<file path="config.mk">
export PLATFORM = asap7
export DESIGN_NAME = config_readback
export DESIGN_NICKNAME = d
export VERILOG_FILES = /design/src/rtl/config_readback.sv
export SDC_FILE = /design/constraint.sdc
export NUM_CORES = 1
export LEC_CHECK = 0
export ABC_CLOCK_PERIOD_IN_PS = 360
export BUFFER_PORTS_ARGS = -buffer_cell BUFx4_ASAP7_75t_R
export CAP_MARGIN = 20
export CORE_MARGIN = 0.5
export CORE_UTILIZATION = 57
export CORNER = BC
export DETAILED_ROUTE_END_ITERATION = 7
export PLACE_DENSITY = 0.94
export SYNTH_ARGS = -nofsm -noshare
export SYNTH_HDL_FRONTEND = slang
export SYNTH_SLANG_ARGS = --single-unit
</file>
<file path="constraint.sdc">
# times in ps, capacitances in fF
create_clock -name clk -period 360 [get_ports clk]
set_input_delay 72 -clock clk [delete_from_list [all_inputs] [get_ports clk]]
set_output_delay 72 -clock clk [all_outputs]
set_load 0.5 [all_outputs]
</file>
<file path="src/rtl/config_readback.sv">
// Config readback: snapshots the PE unit config and crossbar selects on request
// and streams them out as INST_WIDTH words over a valid/ready interface.
module config_readback #(
  parameter int unsigned INST_WIDTH      = 64,
  parameter int unsigned CONFIG_CMAC     = 16,
  parameter int unsigned CONFIG_LOGI     = 9,
  parameter int unsigned CONFIG_CORDIC   = 8,
  parameter int unsigned CONFIG_DMEM     = 31,
  parameter int unsigned CONFIG_ALL      = CONFIG_CMAC + CONFIG_LOGI + CONFIG_CORDIC + CONFIG_DMEM,
  parameter int unsigned NUM_INPUTS_CB1  = 14,
  parameter int unsigned NUM_OUTPUTS_CB1 = 16,
  parameter int unsigned NUM_INPUTS_CB2  = 10,
  parameter int unsigned NUM_OUTPUTS_CB2 = 4,
  parameter int unsigned SKIP_ZERO_CB    = 0
) (
  input  logic                                                   clk,
  input  logic                                                   rst_n,
  input  logic                                                   snap_req,
  input  logic [CONFIG_ALL-1:0]                                  config_all_i,
  input  logic [NUM_OUTPUTS_CB1*$clog2(NUM_INPUTS_CB1)-1:0]      config_cb1_i,
  input  logic [NUM_OUTPUTS_CB2*$clog2(NUM_INPUTS_CB2)-1:0]      config_cb2_i,
  output logic                                                   out_valid,
  input  logic                                                   out_ready,
  output logic [INST_WIDTH-1:0]                                  out_data,
  output logic [1:0]                                             out_kind,
  output logic                                                   out_last,
  output logic                                                   busy,
  output logic                                                   overrun
);

  localparam int unsigned CW1 = $clog2(NUM_INPUTS_CB1);
  localparam int unsigned CW2 = $clog2(NUM_INPUTS_CB2);
  localparam int unsigned IW  = 4;
  localparam int unsigned V1W = NUM_OUTPUTS_CB1 * CW1;
  localparam int unsigned V2W = NUM_OUTPUTS_CB2 * CW2;

  typedef enum logic [1:0] {
    IDLE = 2'd0,
    UNIT = 2'd1,
    CB1  = 2'd2,
    CB2  = 2'd3
  } state_t;

  state_t                state, nxt_state;
  logic [IW-1:0]         idx, nxt_idx;
  logic [CONFIG_ALL-1:0] snap_all, src_all;
  logic [V1W-1:0]        snap_cb1, src_cb1;
  logic [V2W-1:0]        snap_cb2, src_cb2;
  logic                  capture, hs, nxt_last;
  logic [IW+1:0]         nxt_ptr;
  logic [INST_WIDTH+1:0] nxt_word;

  // Lowest CB1 index >= start that is emitted; returns {found, index}.
  function automatic logic [IW:0] scan_cb1(input logic [V1W-1:0] v, input logic [IW:0] start);
    logic [IW:0] r;
    r = '0;
    for (int k = int'(NUM_OUTPUTS_CB1) - 1; k >= 0; k--) begin
      if (((IW+1)'(k) >= start) && (SKIP_ZERO_CB == 0 || v[k*CW1 +: CW1] != '0)) begin
        r = {1'b1, IW'(k)};
      end
    end
    return r;
  endfunction

  // Lowest CB2 index >= start that is emitted; returns {found, index}.
  function automatic logic [IW:0] scan_cb2(input logic [V2W-1:0] v, input logic [IW:0] start);
    logic [IW:0] r;
    r = '0;
    for (int k = int'(NUM_OUTPUTS_CB2) - 1; k >= 0; k--) begin
      if (((IW+1)'(k) >= start) && (SKIP_ZERO_CB == 0 || v[k*CW2 +: CW2] != '0)) begin
        r = {1'b1, IW'(k)};
      end
    end
    return r;
  endfunction

  // Stream position following (st, ix); {IDLE, 0} when the stream ends there.
  function automatic logic [IW+1:0] advance(input state_t st, input logic [IW-1:0] ix,
                                            input logic [V1W-1:0] c1, input logic [V2W-1:0] c2);
    logic [IW:0]   s1, s2;
    logic [IW+1:0] r;
    r  = {IDLE, IW'(0)};
    s1 = '0;
    s2 = '0;
    case (st)
      UNIT: begin
        s1 = scan_cb1(c1, '0);
        s2 = scan_cb2(c2, '0);
      end
      CB1: begin
        s1 = scan_cb1(c1, {1'b0, ix} + 1'b1);
        s2 = scan_cb2(c2, '0);
      end
      CB2:     s2 = scan_cb2(c2, {1'b0, ix} + 1'b1);
      default: ;
    endcase
    if (s1[IW]) begin
      r = {CB1, s1[IW-1:0]};
    end else if (s2[IW]) begin
      r = {CB2, s2[IW-1:0]};
    end
    return r;
  endfunction

  // Word presented at position (st, ix); returns {kind, data}.
  function automatic logic [INST_WIDTH+1:0] word_of(input state_t st, input logic [IW-1:0] ix,
                                                    input logic [CONFIG_ALL-1:0] a,
                                                    input logic [V1W-1:0] c1, input logic [V2W-1:0] c2);
    logic [INST_WIDTH-1:0] d;
    logic [1:0]            k;
    d = '0;
    k = 2'd0;
    case (st)
      UNIT: d[CONFIG_ALL-1:0] = a;
      CB1: begin
        k          = 2'd1;
        d[IW-1:0]  = ix;
        d[8 +: CW1] = c1[int'(ix)*CW1 +: CW1];
      end
      CB2: begin
        k          = 2'd2;
        d[IW-1:0]  = ix;
        d[8 +: CW2] = c2[int'(ix)*CW2 +: CW2];
      end
      default: ;
    endcase
    return {k, d};
  endfunction

  // Next stream position and the word/last flag it will present.
  always_comb begin
    nxt_state = state;
    nxt_idx   = idx;
    src_all   = snap_all;
    src_cb1   = snap_cb1;
    src_cb2   = snap_cb2;
    capture   = 1'b0;
    nxt_ptr   = '0;
    hs        = out_valid & out_ready;
    if (state == IDLE) begin
      // Capture edge: the word is built straight from the live inputs.
      src_all = config_all_i;
      src_cb1 = config_cb1_i;
      src_cb2 = config_cb2_i;
      if (snap_req) begin
        capture   = 1'b1;
        nxt_state = UNIT;
        nxt_idx   = '0;
      end
    end else if (hs) begin
      nxt_ptr   = advance(state, idx, snap_cb1, snap_cb2);
      nxt_state = state_t'(nxt_ptr[IW+1:IW]);
      nxt_idx   = nxt_ptr[IW-1:0];
    end
    nxt_word = word_of(nxt_state, nxt_idx, src_all, src_cb1, src_cb2);
    nxt_last = (nxt_state != IDLE) &&
               (advance(nxt_state, nxt_idx, src_cb1, src_cb2) == {IDLE, IW'(0)});
  end

  // Stream position register.
  always_ff @(posedge clk or negedge rst_n) begin
    if (!rst_n) begin
      state <= IDLE;
      idx   <= '0;
    end else begin
      state <= nxt_state;
      idx   <= nxt_idx;
    end
  end

  // Snapshot capture and registered outputs.
  always_ff @(posedge clk or negedge rst_n) begin
    if (!rst_n) begin
      snap_all  <= '0;
      snap_cb1  <= '0;
      snap_cb2  <= '0;
      out_valid <= 1'b0;
      busy      <= 1'b0;
      out_data  <= '0;
      out_kind  <= 2'd0;
      out_last  <= 1'b0;
      overrun   <= 1'b0;
    end else begin
      if (capture) begin
        snap_all <= config_all_i;
        snap_cb1 <= config_cb1_i;
        snap_cb2 <= config_cb2_i;
      end
      out_valid <= (nxt_state != IDLE);
      busy      <= (nxt_state != IDLE);
      out_data  <= nxt_word[INST_WIDTH-1:0];
      out_kind  <= nxt_word[INST_WIDTH+1:INST_WIDTH];
      out_last  <= nxt_last;
      if (snap_req && state != IDLE) begin
        overrun <= 1'b1;
      end
    end
  end

endmodule

</file>
==> metrics.csv, run 1 <==
stage,metric,value,unit
worst_setup_path,cp_max_fo,87,
die,die_y,17.85,um
power_and_ir_drop,power.leakage,99.09,nW
logic_synthesis,ys_types,34,
power_and_ir_drop,sw_frac_of_total,35.08,%
timing,max_freq,2821,MHz
timing,tightest_slew,313.2,ps
worst_setup_path,critPathRequiredTime,416,ps
logic_synthesis,synth_comb_area_leader,compound AO/OA/AOI/OAI gates,
min_path,min_path_type,input pin to async pin,
route,drc,0,
timing,final_max_slew_viol_count,0,
global_routing,grt_usage,12.34,%
power_and_ir_drop,p_int,2.966,mW
logic_synthesis,yosysTopAreaCellShare,51.31,%
power_and_ir_drop,seq_power_share,36.2,%
layout,final_cells,1647,
place,io_buffers,217,
logic_synthesis,synth.most_common_cell,DFFASRHQNx1,
worst_setup_path,crit_arrival,410,ps
route,wl_m4,476,um
clock_network,cts.clk_slew.worst_paths,13,ps
route,viasPerCell,7.106,
route,dr.pass1.iters,4,
place,dp.cells,1605,
clock_network,clk_latency,71,ps
die,core-area,281.1,um^2
timing,hold_viol_final,0,
logic_synthesis,yosys.area_share.simple,20.51,%
layout,seqCellArea,83.02,um^2
worst_setup_path,cp_common_cell,AO21x1,
logic_synthesis,synth-compound-area-share,21.69,%
worst_setup_path,cp_slowest_cell,DFFASRHQNx1,
die,die_x,17.85,um
clock_network,clockBufferDepth,3,
layout,fin_nets,1657,
logic_synthesis,yosys.area.top_type,DFFASRHQNx1,
place,hpwl,2355,um
power_and_ir_drop,powerDensity,22980,mW/mm^2
layout,multiInputGateArea,68.45,um^2
worst_setup_path,max_stage_delay,75,ps
worst_setup_path,path_class,flip-flop to flip-flop,
route,wl_m2,1083,um
timing,rsz0062_at_grt,no,
logic_synthesis,synthTopCellsByArea,"DFFASRHQNx1 51%, AO21x1 11%, NOR2x1 9.8%, NAND2x1 6.1%, OA211x2 5.5%",
clock_network,cts_tree,done,
timing,setup_viol,0,
layout,syn2layout_area_growth,22.89,%
logic_synthesis,synth_xor_xnor_area_share,0,%
worst_setup_path,path_cells,NAND2x2 > BUFx24 > NOR2x1 > AO21x1 > AND2x2 > AO21x1 > AO21x1 > AOI21x1 > AO211x2,
route,wl_per_cell,2.021,um
logic_synthesis,synthCells,1114,
place,dp_slack,36.72,ps
power_and_ir_drop,pwr-share-comb,48.0,%
die,fp-row-count,62,
timing,period_needed,354.5,ps
worst_setup_path,end_kind,flip-flop,
route,dr_total_vias,11704,
global_routing,grt_pass1_vias,10608,
global_routing,grt_pass1_wl,5236,um
global_routing,grt_overflow_total,0,
timing,fin_ws,5.494,ps
clock_network,cts_resized,0,
die,top_level_ports,218,
layout,fill_cells,1303,
clock_network,cts-hold-fix-buffers,0,
clock_network,cts_root_buffer,BUFx4,
route,finalWirelength,3329,um
logic_synthesis,ys_ff_latch,219,
power_and_ir_drop,vdd_ir_drop_max,9.095,mV
logic_synthesis,avgSynthCellArea,0.1452,um^2
timing,period_share,98.47,%
logic_synthesis,synthFlopType,DFFASRHQNx1,
logic_synthesis,synth_area,161.8,um^2
layout,n_antenna_cell,0,
route,dr_wl_m3,1660,um
logic_synthesis,ys_seq_area_share,51.31,%
clock_network,cts_setup_buffers,0,
logic_synthesis,yosys_warnings,1,
logic_synthesis,synth_common_cells,"219 x DFFASRHQNx1, 207 x AO21x1, 181 x NOR2x1",
clock_network,cts_max_level,1,
die,start_util,57.55,%
run_status,outcome,completed,
power_and_ir_drop,clockPowerShare,15.7,%
timing,relSlewSlack,2.117,%
route,detail-route-antenna-nets,0,
worst_setup_path,critPathLaunchType,flip-flop,
flow_run,drv_cap,0,
global_routing,grt_max_degree,135,
logic_synthesis,synthArstFlopShare,100.0,%
die,die-area,318.5,um^2
clock_network,cts.sinks,219,
route,drtIter0Drc,361,
power_and_ir_drop,p_sw,1.603,mW
timing,final.setup_skew,4.954,ps
clock_network,cts-buffers-inserted,25,
layout,drive_gt1_share,29.48,%
timing,tns,0,ps
logic_synthesis,synth_fa_ha_area_share,0,%
place,gp_congestion,0.5711,
flip-flops by register name, summed over array words and instances (netlist names):
signal    count
busy          1
idx           4
out_data     64
out_kind      2
out_last      1
overrun       1
snap_all     64
snap_cb1     64
snap_cb2     16
state         2
placed cells by master, fill, tap and decap left out, drive strengths merged, types with 10 or more instances in the layout:
master and instances:
AO21 207, NAND2 114, OR3 10, AO32 10, TIEHI 219, NOR2 181
INV 85, DFFASRHQN 219, OA21 39, BUF 274, OA211 76, AND2 42
per-layer routing:
| layer | GRT usage, % | vias up | part of all wire [%] |
|---|---|---|---|
| M1 | - | 4265 | - |
| M2 | 30.22 | 6279 | 33 |
| M3 | 25.10 | 1025 | 50 |
| M4 | 2.887 | 135 | 14 |
| M5 | 2.728 | 0 | 3.2 |
| M6 | 0 | 0 | 0 |
| M7 | 0 | - | 0 |
power groups by stage:
stage,Combinational [mW],Sequential (mW),Clock [mW]
after floorplan,1.88,1.63,0
after global placement,2.12,1.66,0
after detailed placement,2.15,1.67,0
after CTS,2.16,1.65,0.722
after global routing,2.27,1.67,0.751
final,2.19,1.66,0.719
worst max-delay path, delay by kind of cell (launching register included):
family          cells  cell delay [ps]
compound gates      5               84
simple gates        3               82
flops               1               75
buf+inv             1               32
logic make-up (layout without fill, tap and decap cells):
| family | Yosys count | count (layout) |
|---|---|---|
| simple gates | 374 | 374 |
| buf+inv | 168 | 359 |
| other cells | 1 | 219 |
| compound gates | 352 | 352 |
| flops | 219 | 219 |
through the flow:
stage / hold WS, ps / area, um^2 / total power [mW] / utilization [%]
3_3_place_gp: 46.42 / 192.5 / 3.776 / 68.48
2_1_floorplan: 44.90 / 171.3 / 3.509 / -
4_1_cts: 16.29 / 198.5 / 4.537 / 70.61
3_5_place_dp: 46.79 / 192.5 / 3.821 / 68.48
6_report: 13.85 / 198.8 / 4.569 / 70.72
5_1_grt: 12.47 / 198.8 / 4.694 / 70.72
path summary, 6_finish.rpt:
path | start | to | slack (ps) | depth (start not counted)
worst max-delay path | state[0]$_DFF_PN0_ | out_data[10]$_DFF_PN0_ | 5 | 9
worst min-delay path | rst_n | out_data[26]$_DFF_PN0_ | 14 | 1
worst max register to register | state[0]$_DFF_PN0_ | out_data[10]$_DFF_PN0_ | 5 | 9
worst min register to register | overrun$_DFFE_PN0P_ | overrun$_DFFE_PN0P_ | 47 | 2
max in group asynchronous | rst_n | snap_cb2[6]$_DFFE_PN0P_ | 232 | 2
min in group clk | config_cb2_i[10] | snap_cb2[10]$_DFFE_PN0P_ | 18 | 2
layout make-up:
cell class	instances	share of cell area, %
clock buffer	41	3.014
inverter	85	1.914
multi-input combinational	726	34.43
sequential	219	41.75
tap	124	1.819
tie	219	4.818
timing repair buffer	233	12.25
(Power assumes the default switching activity.)
==> inputs of run 2 (changes only) <==
--- a/config.mk
+++ b/config.mk
@@ -9,10 +9,10 @@
 export BUFFER_PORTS_ARGS = -buffer_cell BUFx4_ASAP7_75t_R
 export CAP_MARGIN = 20
 export CORE_MARGIN = 0.5
-export CORE_UTILIZATION = 57
+export CORE_UTILIZATION = 39
 export CORNER = BC
 export DETAILED_ROUTE_END_ITERATION = 7
-export PLACE_DENSITY = 0.94
+export PLACE_DENSITY = 0.73
 export SYNTH_ARGS = -nofsm -noshare
 export SYNTH_HDL_FRONTEND = slang
 export SYNTH_SLANG_ARGS = --single-unit
==> metrics.csv, run 2 (synthesis gave the netlist of run 1 again) <==
stage,metric,value,unit
run_status,outcome,"finished, violations left",
run_status,violations,max-slew violations,
power_and_ir_drop,clockPowerShare,18.1,%
timing,max_freq,2886,MHz
layout,fill_cells,2024,
route,wl_per_cell,2.118,um
global_routing,grt_overflow_total,0,
power_and_ir_drop,vdd_ir_drop_max,6.143,mV
clock_network,cts_resized,0,
clock_network,cts-buffers-inserted,26,
worst_setup_path,cp_num_buf_inv,2,
timing,hold_viol_final,0,
layout,design_area,201.9,um^2
route,viasPerCell,6.791,
layout,n_antenna_cell,0,
layout,multiInputGateArea,68.45,um^2
timing,relSlewSlack,-6.211,%
timing,period_share,96.25,%
timing,setup_viol,0,
power_and_ir_drop,pwr-share-comb,46.8,%
power_and_ir_drop,power.leakage,101.1,nW
place,placed_area,193.6,um^2
worst_setup_path,rr_endpoint,snap_all[63]$_DFFE_PN0P_,
worst_setup_path,critPathLaunchType,flip-flop,
layout,syn2layout_area_growth,24.77,%
layout,final_cell_mix,"220 x BUFx4, 219 x DFFASRHQNx1, 219 x TIEHIx1, 207 x AO21x1, 181 x NOR2x1",
min_path,min_path_type,input pin to async pin,
timing,final.setup_skew,6.151,ps
place,dp_slack,39.18,ps
clock_network,cts_setup_buffers,0,
worst_setup_path,critPathRequiredTime,417,ps
clock_network,clockBufferDepth,3,
die,fp-row-count,75,
worst_setup_path,crit_arrival,404,ps
route,finalWirelength,3564,um
die,die-area,456.6,um^2
route,dr.pass1.iters,4,
timing,final_max_slew_viol_count,47,
worst_setup_path,end_kind,flip-flop,
power_and_ir_drop,sw_frac_of_total,34.48,%
worst_setup_path,cp_max_fo,141,
power_and_ir_drop,seq_power_share,35.1,%
layout,fin_nets,1661,
die,die_y,21.37,um
flow_run,drv_cap,0,
worst_setup_path,timing.rr.start,state[0]$_DFF_PN0_,
layout,seqCellArea,83.02,um^2
worst_setup_path,worst-r2r-cell-count,5,
worst_setup_path,cp_common_cell,BUFx24,
clock_network,clk_latency,75,ps
place,hpwl,2517,um
clock_network,cts-hold-fix-buffers,0,
worst_setup_path,path_class,flip-flop to flip-flop,
timing,rsz0062_at_grt,no,
worst_setup_path,r2r_setup_slack,13,ps
worst_setup_path,cp_top_family,flip-flops,
clock_network,cts_root_buffer,BUFx4,
route,dr_total_vias,11429,
clock_network,cts_max_level,1,
die,die_x,21.37,um
layout,reg_top3,"out_data: 64 flops, snap_all: 64 flops, snap_cb1: 64 flops",
global_routing,grt_pass1_vias,10458,
clock_network,cts.clk_slew.worst_paths,12,ps
global_routing,grt_max_degree,283,
global_routing,grt_usage,9.298,%
clock_network,cts.sinks,219,
route,detail-route-antenna-nets,0,
worst_setup_path,path_cells,AND3x4 > BUFx24 > BUFx24 > NOR2x1 > AO21x1,
layout,final_common_cell,BUFx4,
timing,fin_ws,13.49,ps
timing,period_needed,346.5,ps
power_and_ir_drop,p_int,3.078,mW
die,top_level_ports,218,
route,drc,0,
clock_network,cts_tree,done,
worst_setup_path,max_stage_delay,74,ps
power_and_ir_drop,p_sw,1.620,mW
place,io_buffers,217,
layout,drive_gt1_share,29.94,%
place,gp_congestion,0.5531,
die,core-area,411.2,um^2
timing,tightest_slew,339.9,ps
die,start_util,39.35,%
power_and_ir_drop,powerDensity,23270,mW/mm^2
global_routing,grt_pass1_wl,5524,um
worst_setup_path,cp_slowest_cell,DFFASRHQNx1,
power_and_ir_drop,power,4.698,mW
timing,tns,0,ps
route,drtIter0Drc,343,
[run 2: area by class of cell]
| cell class | count | share of cell area, % |
|---|---|---|
| Sequential cell | 219 | 41.12 |
| Multi-Input combinational cell | 726 | 33.91 |
| Timing Repair Buffer | 236 | 12.49 |
| Tie cell | 219 | 4.745 |
| Clock buffer | 45 | 3.575 |
| Tap cell | 150 | 2.167 |
| Inverter | 85 | 1.885 |
| Clock inverter | 3 | 0.1083 |
[run 2: power by group through the flow]
stage	Combinational [mW]	Sequential [mW]	Clock, mW
CTS	2.17	1.65	0.860
global route	2.30	1.67	0.890
global placement	2.15	1.66	0
detailed placement	2.17	1.67	0
finish	2.20	1.65	0.850
floorplan	1.88	1.63	0
[run 2: metrics by stage]
stage               std cells  hold WS (ps)  utilization, %
floorplan                1332         44.90               -
global placement         1633         46.19           47.08
detailed placement       1633         46.40           47.08
CTS                      1681         10.58           48.89
global route             1683         9.418           49.10
finish                   1683         12.61           49.10
[run 2: worst max path at each step]
stage,from,endpoint,slack (ps),depth (start not counted)
6_report,state[0]$_DFF_PN0_,snap_all[63]$_DFFE_PN0P_,13,5
2_1_floorplan,snap_req,out_data[10]$_DFF_PN0_,72,13
3_5_place_dp,state[1]$_DFF_PN0_,out_data[11]$_DFF_PN0_,39,9
5_1_grt,state[0]$_DFF_PN0_,snap_all[8]$_DFFE_PN0P_,17,5
4_1_cts,state[1]$_DFF_PN0_,out_data[11]$_DFF_PN0_,38,9
3_3_place_gp,snap_req,out_data[11]$_DFF_PN0_,43,10
[run 2: metal layers]
metal	track usage [%]	up-vias	wire length (um)
M4	2.738	133	399
M5	1.927	2	97
M2	22.79	6310	1355
M7	0	-	0
M3	18.31	705	1711
M6	0	0	0
M1	-	4279	-
==> inputs of run 3 (changes only) <==
--- a/config.mk
+++ b/config.mk
@@ -13,6 +13,7 @@
 export CORNER = BC
 export DETAILED_ROUTE_END_ITERATION = 7
 export PLACE_DENSITY = 0.73
+export REMOVE_ABC_BUFFERS = 1
 export SYNTH_ARGS = -nofsm -noshare
 export SYNTH_HDL_FRONTEND = slang
 export SYNTH_SLANG_ARGS = --single-unit
==> metrics.csv, run 3 (synthesis gave the netlist of run 1 again) <==
stage,metric,value,unit
run_status,outcome,completed,
worst_setup_path,end_kind,flip-flop,
route,dr.pass1.iters,4,
route,drc,0,
timing,relSlewSlack,18.69,%
clock_network,cts.sinks,219,
layout,syn2layout_area_growth,24.75,%
power_and_ir_drop,power.leakage,101.2,nW
worst_setup_path,cp_num_buf_inv,3,
route,drtIter0Drc,331,
layout,final_cell_mix,"220 x BUFx4, 219 x DFFASRHQNx1, 219 x TIEHIx1, 207 x AO21x1, 181 x NOR2x1",
route,detail-route-antenna-nets,0,
die,die-area,456.6,um^2
place,dp_slack,40.65,ps
worst_setup_path,path_cells,AND3x4 > BUFx24 > BUFx24 > BUFx24 > NOR2x1 > AO21x1,
clock_network,cts_root_buffer,BUFx4,
worst_setup_path,r2r_setup_slack,11,ps
die,die_y,21.37,um
power_and_ir_drop,vdd_ir_drop_max,6.075,mV
worst_setup_path,critPathLaunchType,flip-flop,
place,gp_congestion,0.5675,
route,wl_per_cell,2.045,um
timing,final_max_slew_viol_count,0,
worst_setup_path,rr_endpoint,snap_all[52]$_DFFE_PN0P_,
route,dr_total_vias,11429,
clock_network,cts_resized,0,
clock_network,clockBufferDepth,3,
place,hpwl,2331,um
route,viasPerCell,6.791,
place,io_buffers,217,
worst_setup_path,worst-r2r-cell-count,6,
worst_setup_path,cp_common_cell,BUFx24,
worst_setup_path,cp_max_fo,143,
global_routing,grt_pass1_vias,10769,
layout,fin_nets,1667,
clock_network,clk_latency,74,ps
worst_setup_path,max_stage_delay,55,ps
power_and_ir_drop,powerDensity,23130,mW/mm^2
layout,reg_top3,"out_data: 64 flops, snap_all: 64 flops, snap_cb1: 64 flops",
global_routing,grt_max_degree,283,
die,top_level_ports,218,
die,die_x,21.37,um
worst_setup_path,critPathRequiredTime,416,ps
global_routing,grt_usage,9.012,%
layout,drive_gt1_share,29.94,%
min_path,min_path_type,input pin to async pin,
layout,final_util,49.09,%
layout,n_antenna_cell,0,
timing,fin_ws,11.36,ps
route,finalWirelength,3441,um
worst_setup_path,timing.rr.start,state[0]$_DFF_PN0_,
worst_setup_path,cp_top_family,buffers and inverters,
layout,fill_cells,2059,
timing,period_share,96.84,%
timing,period_needed,348.6,ps
clock_network,cts.clk_slew.worst_paths,13,ps
timing,final.setup_skew,6.356,ps
clock_network,cts_max_level,1,
flow_run,drv_cap,0,
timing,setup_viol,0,
clock_network,cts-buffers-inserted,27,
layout,final_common_cell,BUFx4,
timing,rsz0062_at_grt,no,
timing,tightest_slew,260.2,ps
global_routing,grt_pass1_wl,5407,um
timing,hold_slack,8.041,ps
worst_setup_path,path_class,flip-flop to flip-flop,
worst_setup_path,crit_arrival,404,ps
die,core-area,411.2,um^2
worst_setup_path,cp_slowest_cell,DFFASRHQNx1,
timing,hold_viol_final,0,
timing,max_freq,2868,MHz
die,fp-row-count,75,
global_routing,grt_overflow_total,0,
clock_network,cts_tree,done,
die,start_util,39.35,%
-- run 3: area by class of cell --
| cell class | count | area [um^2] | share of cell area, % |
|---|---|---|---|
| clock buffers | 39 | 6.648 | 3.294 |
| repair buffers | 241 | 25.65 | 12.71 |
| clock inverters | 4 | 0.3208 | 0.1589 |
| well taps | 150 | 4.374 | 2.167 |
| multi-input cells | 726 | 68.45 | 33.91 |
| flip-flops and latches | 219 | 83.02 | 41.13 |
| inverters | 85 | 3.805 | 1.885 |
| tie cells | 219 | 9.579 | 4.746 |
-- run 3: metal layers --
| metal | global-route usage (%) | vias to the layer above | wire [um] |
|---|---|---|---|
| M1 | - | 4285 | - |
| M2 | 21.27 | 6265 | 1246 |
| M3 | 17.76 | 692 | 1667 |
| M4 | 2.363 | 187 | 352 |
| M5 | 3.024 | 0 | 174 |
| M6 | 0 | 0 | 0 |
| M7 | 0 | - | 0 |
-- run 3: how the worst max path moves through the flow --
stage	cells past startpoint	from	end	slack [ps]
global route	6	state[0]$_DFF_PN0_	snap_all[52]$_DFFE_PN0P_	10
floorplan	9	state[1]$_DFF_PN0_	out_data[11]$_DFF_PN0_	-781
detailed placement	10	snap_req	out_data[11]$_DFF_PN0_	41
CTS	9	state[0]$_DFF_PN0_	out_data[11]$_DFF_PN0_	42
global placement	10	snap_req	out_data[11]$_DFF_PN0_	41
finish	6	state[0]$_DFF_PN0_	snap_all[52]$_DFFE_PN0P_	11
-- run 3: stage by stage --
stage               std cells  total power, mW  setup TNS (ps)  instance area (um^2)
finish                   1683            4.669               0                 201.8
global route             1683            4.829               0                 201.8
CTS                      1675            4.645               0                 200.4
detailed placement       1632            3.819               0                 193.5
global placement         1632            3.793               0                 193.5
floorplan                1249            3.825          -92938                 164.7
-- run 3: repair_timing --
item                                    4_1_cts  5_1_grt
hold endpoints to repair                      0        0
setup buffers                                 0        6
endpoints found under the setup margin        0       60
hold buffers                                  0        0
-- run 3: power by group --
group	total, mW	switching (mW)	internal (mW)
Combinational	2.20	0.991	1.21
Sequential	1.65	0.290	1.36
Clock	0.820	0.334	0.486
Total	4.67	1.62	3.05
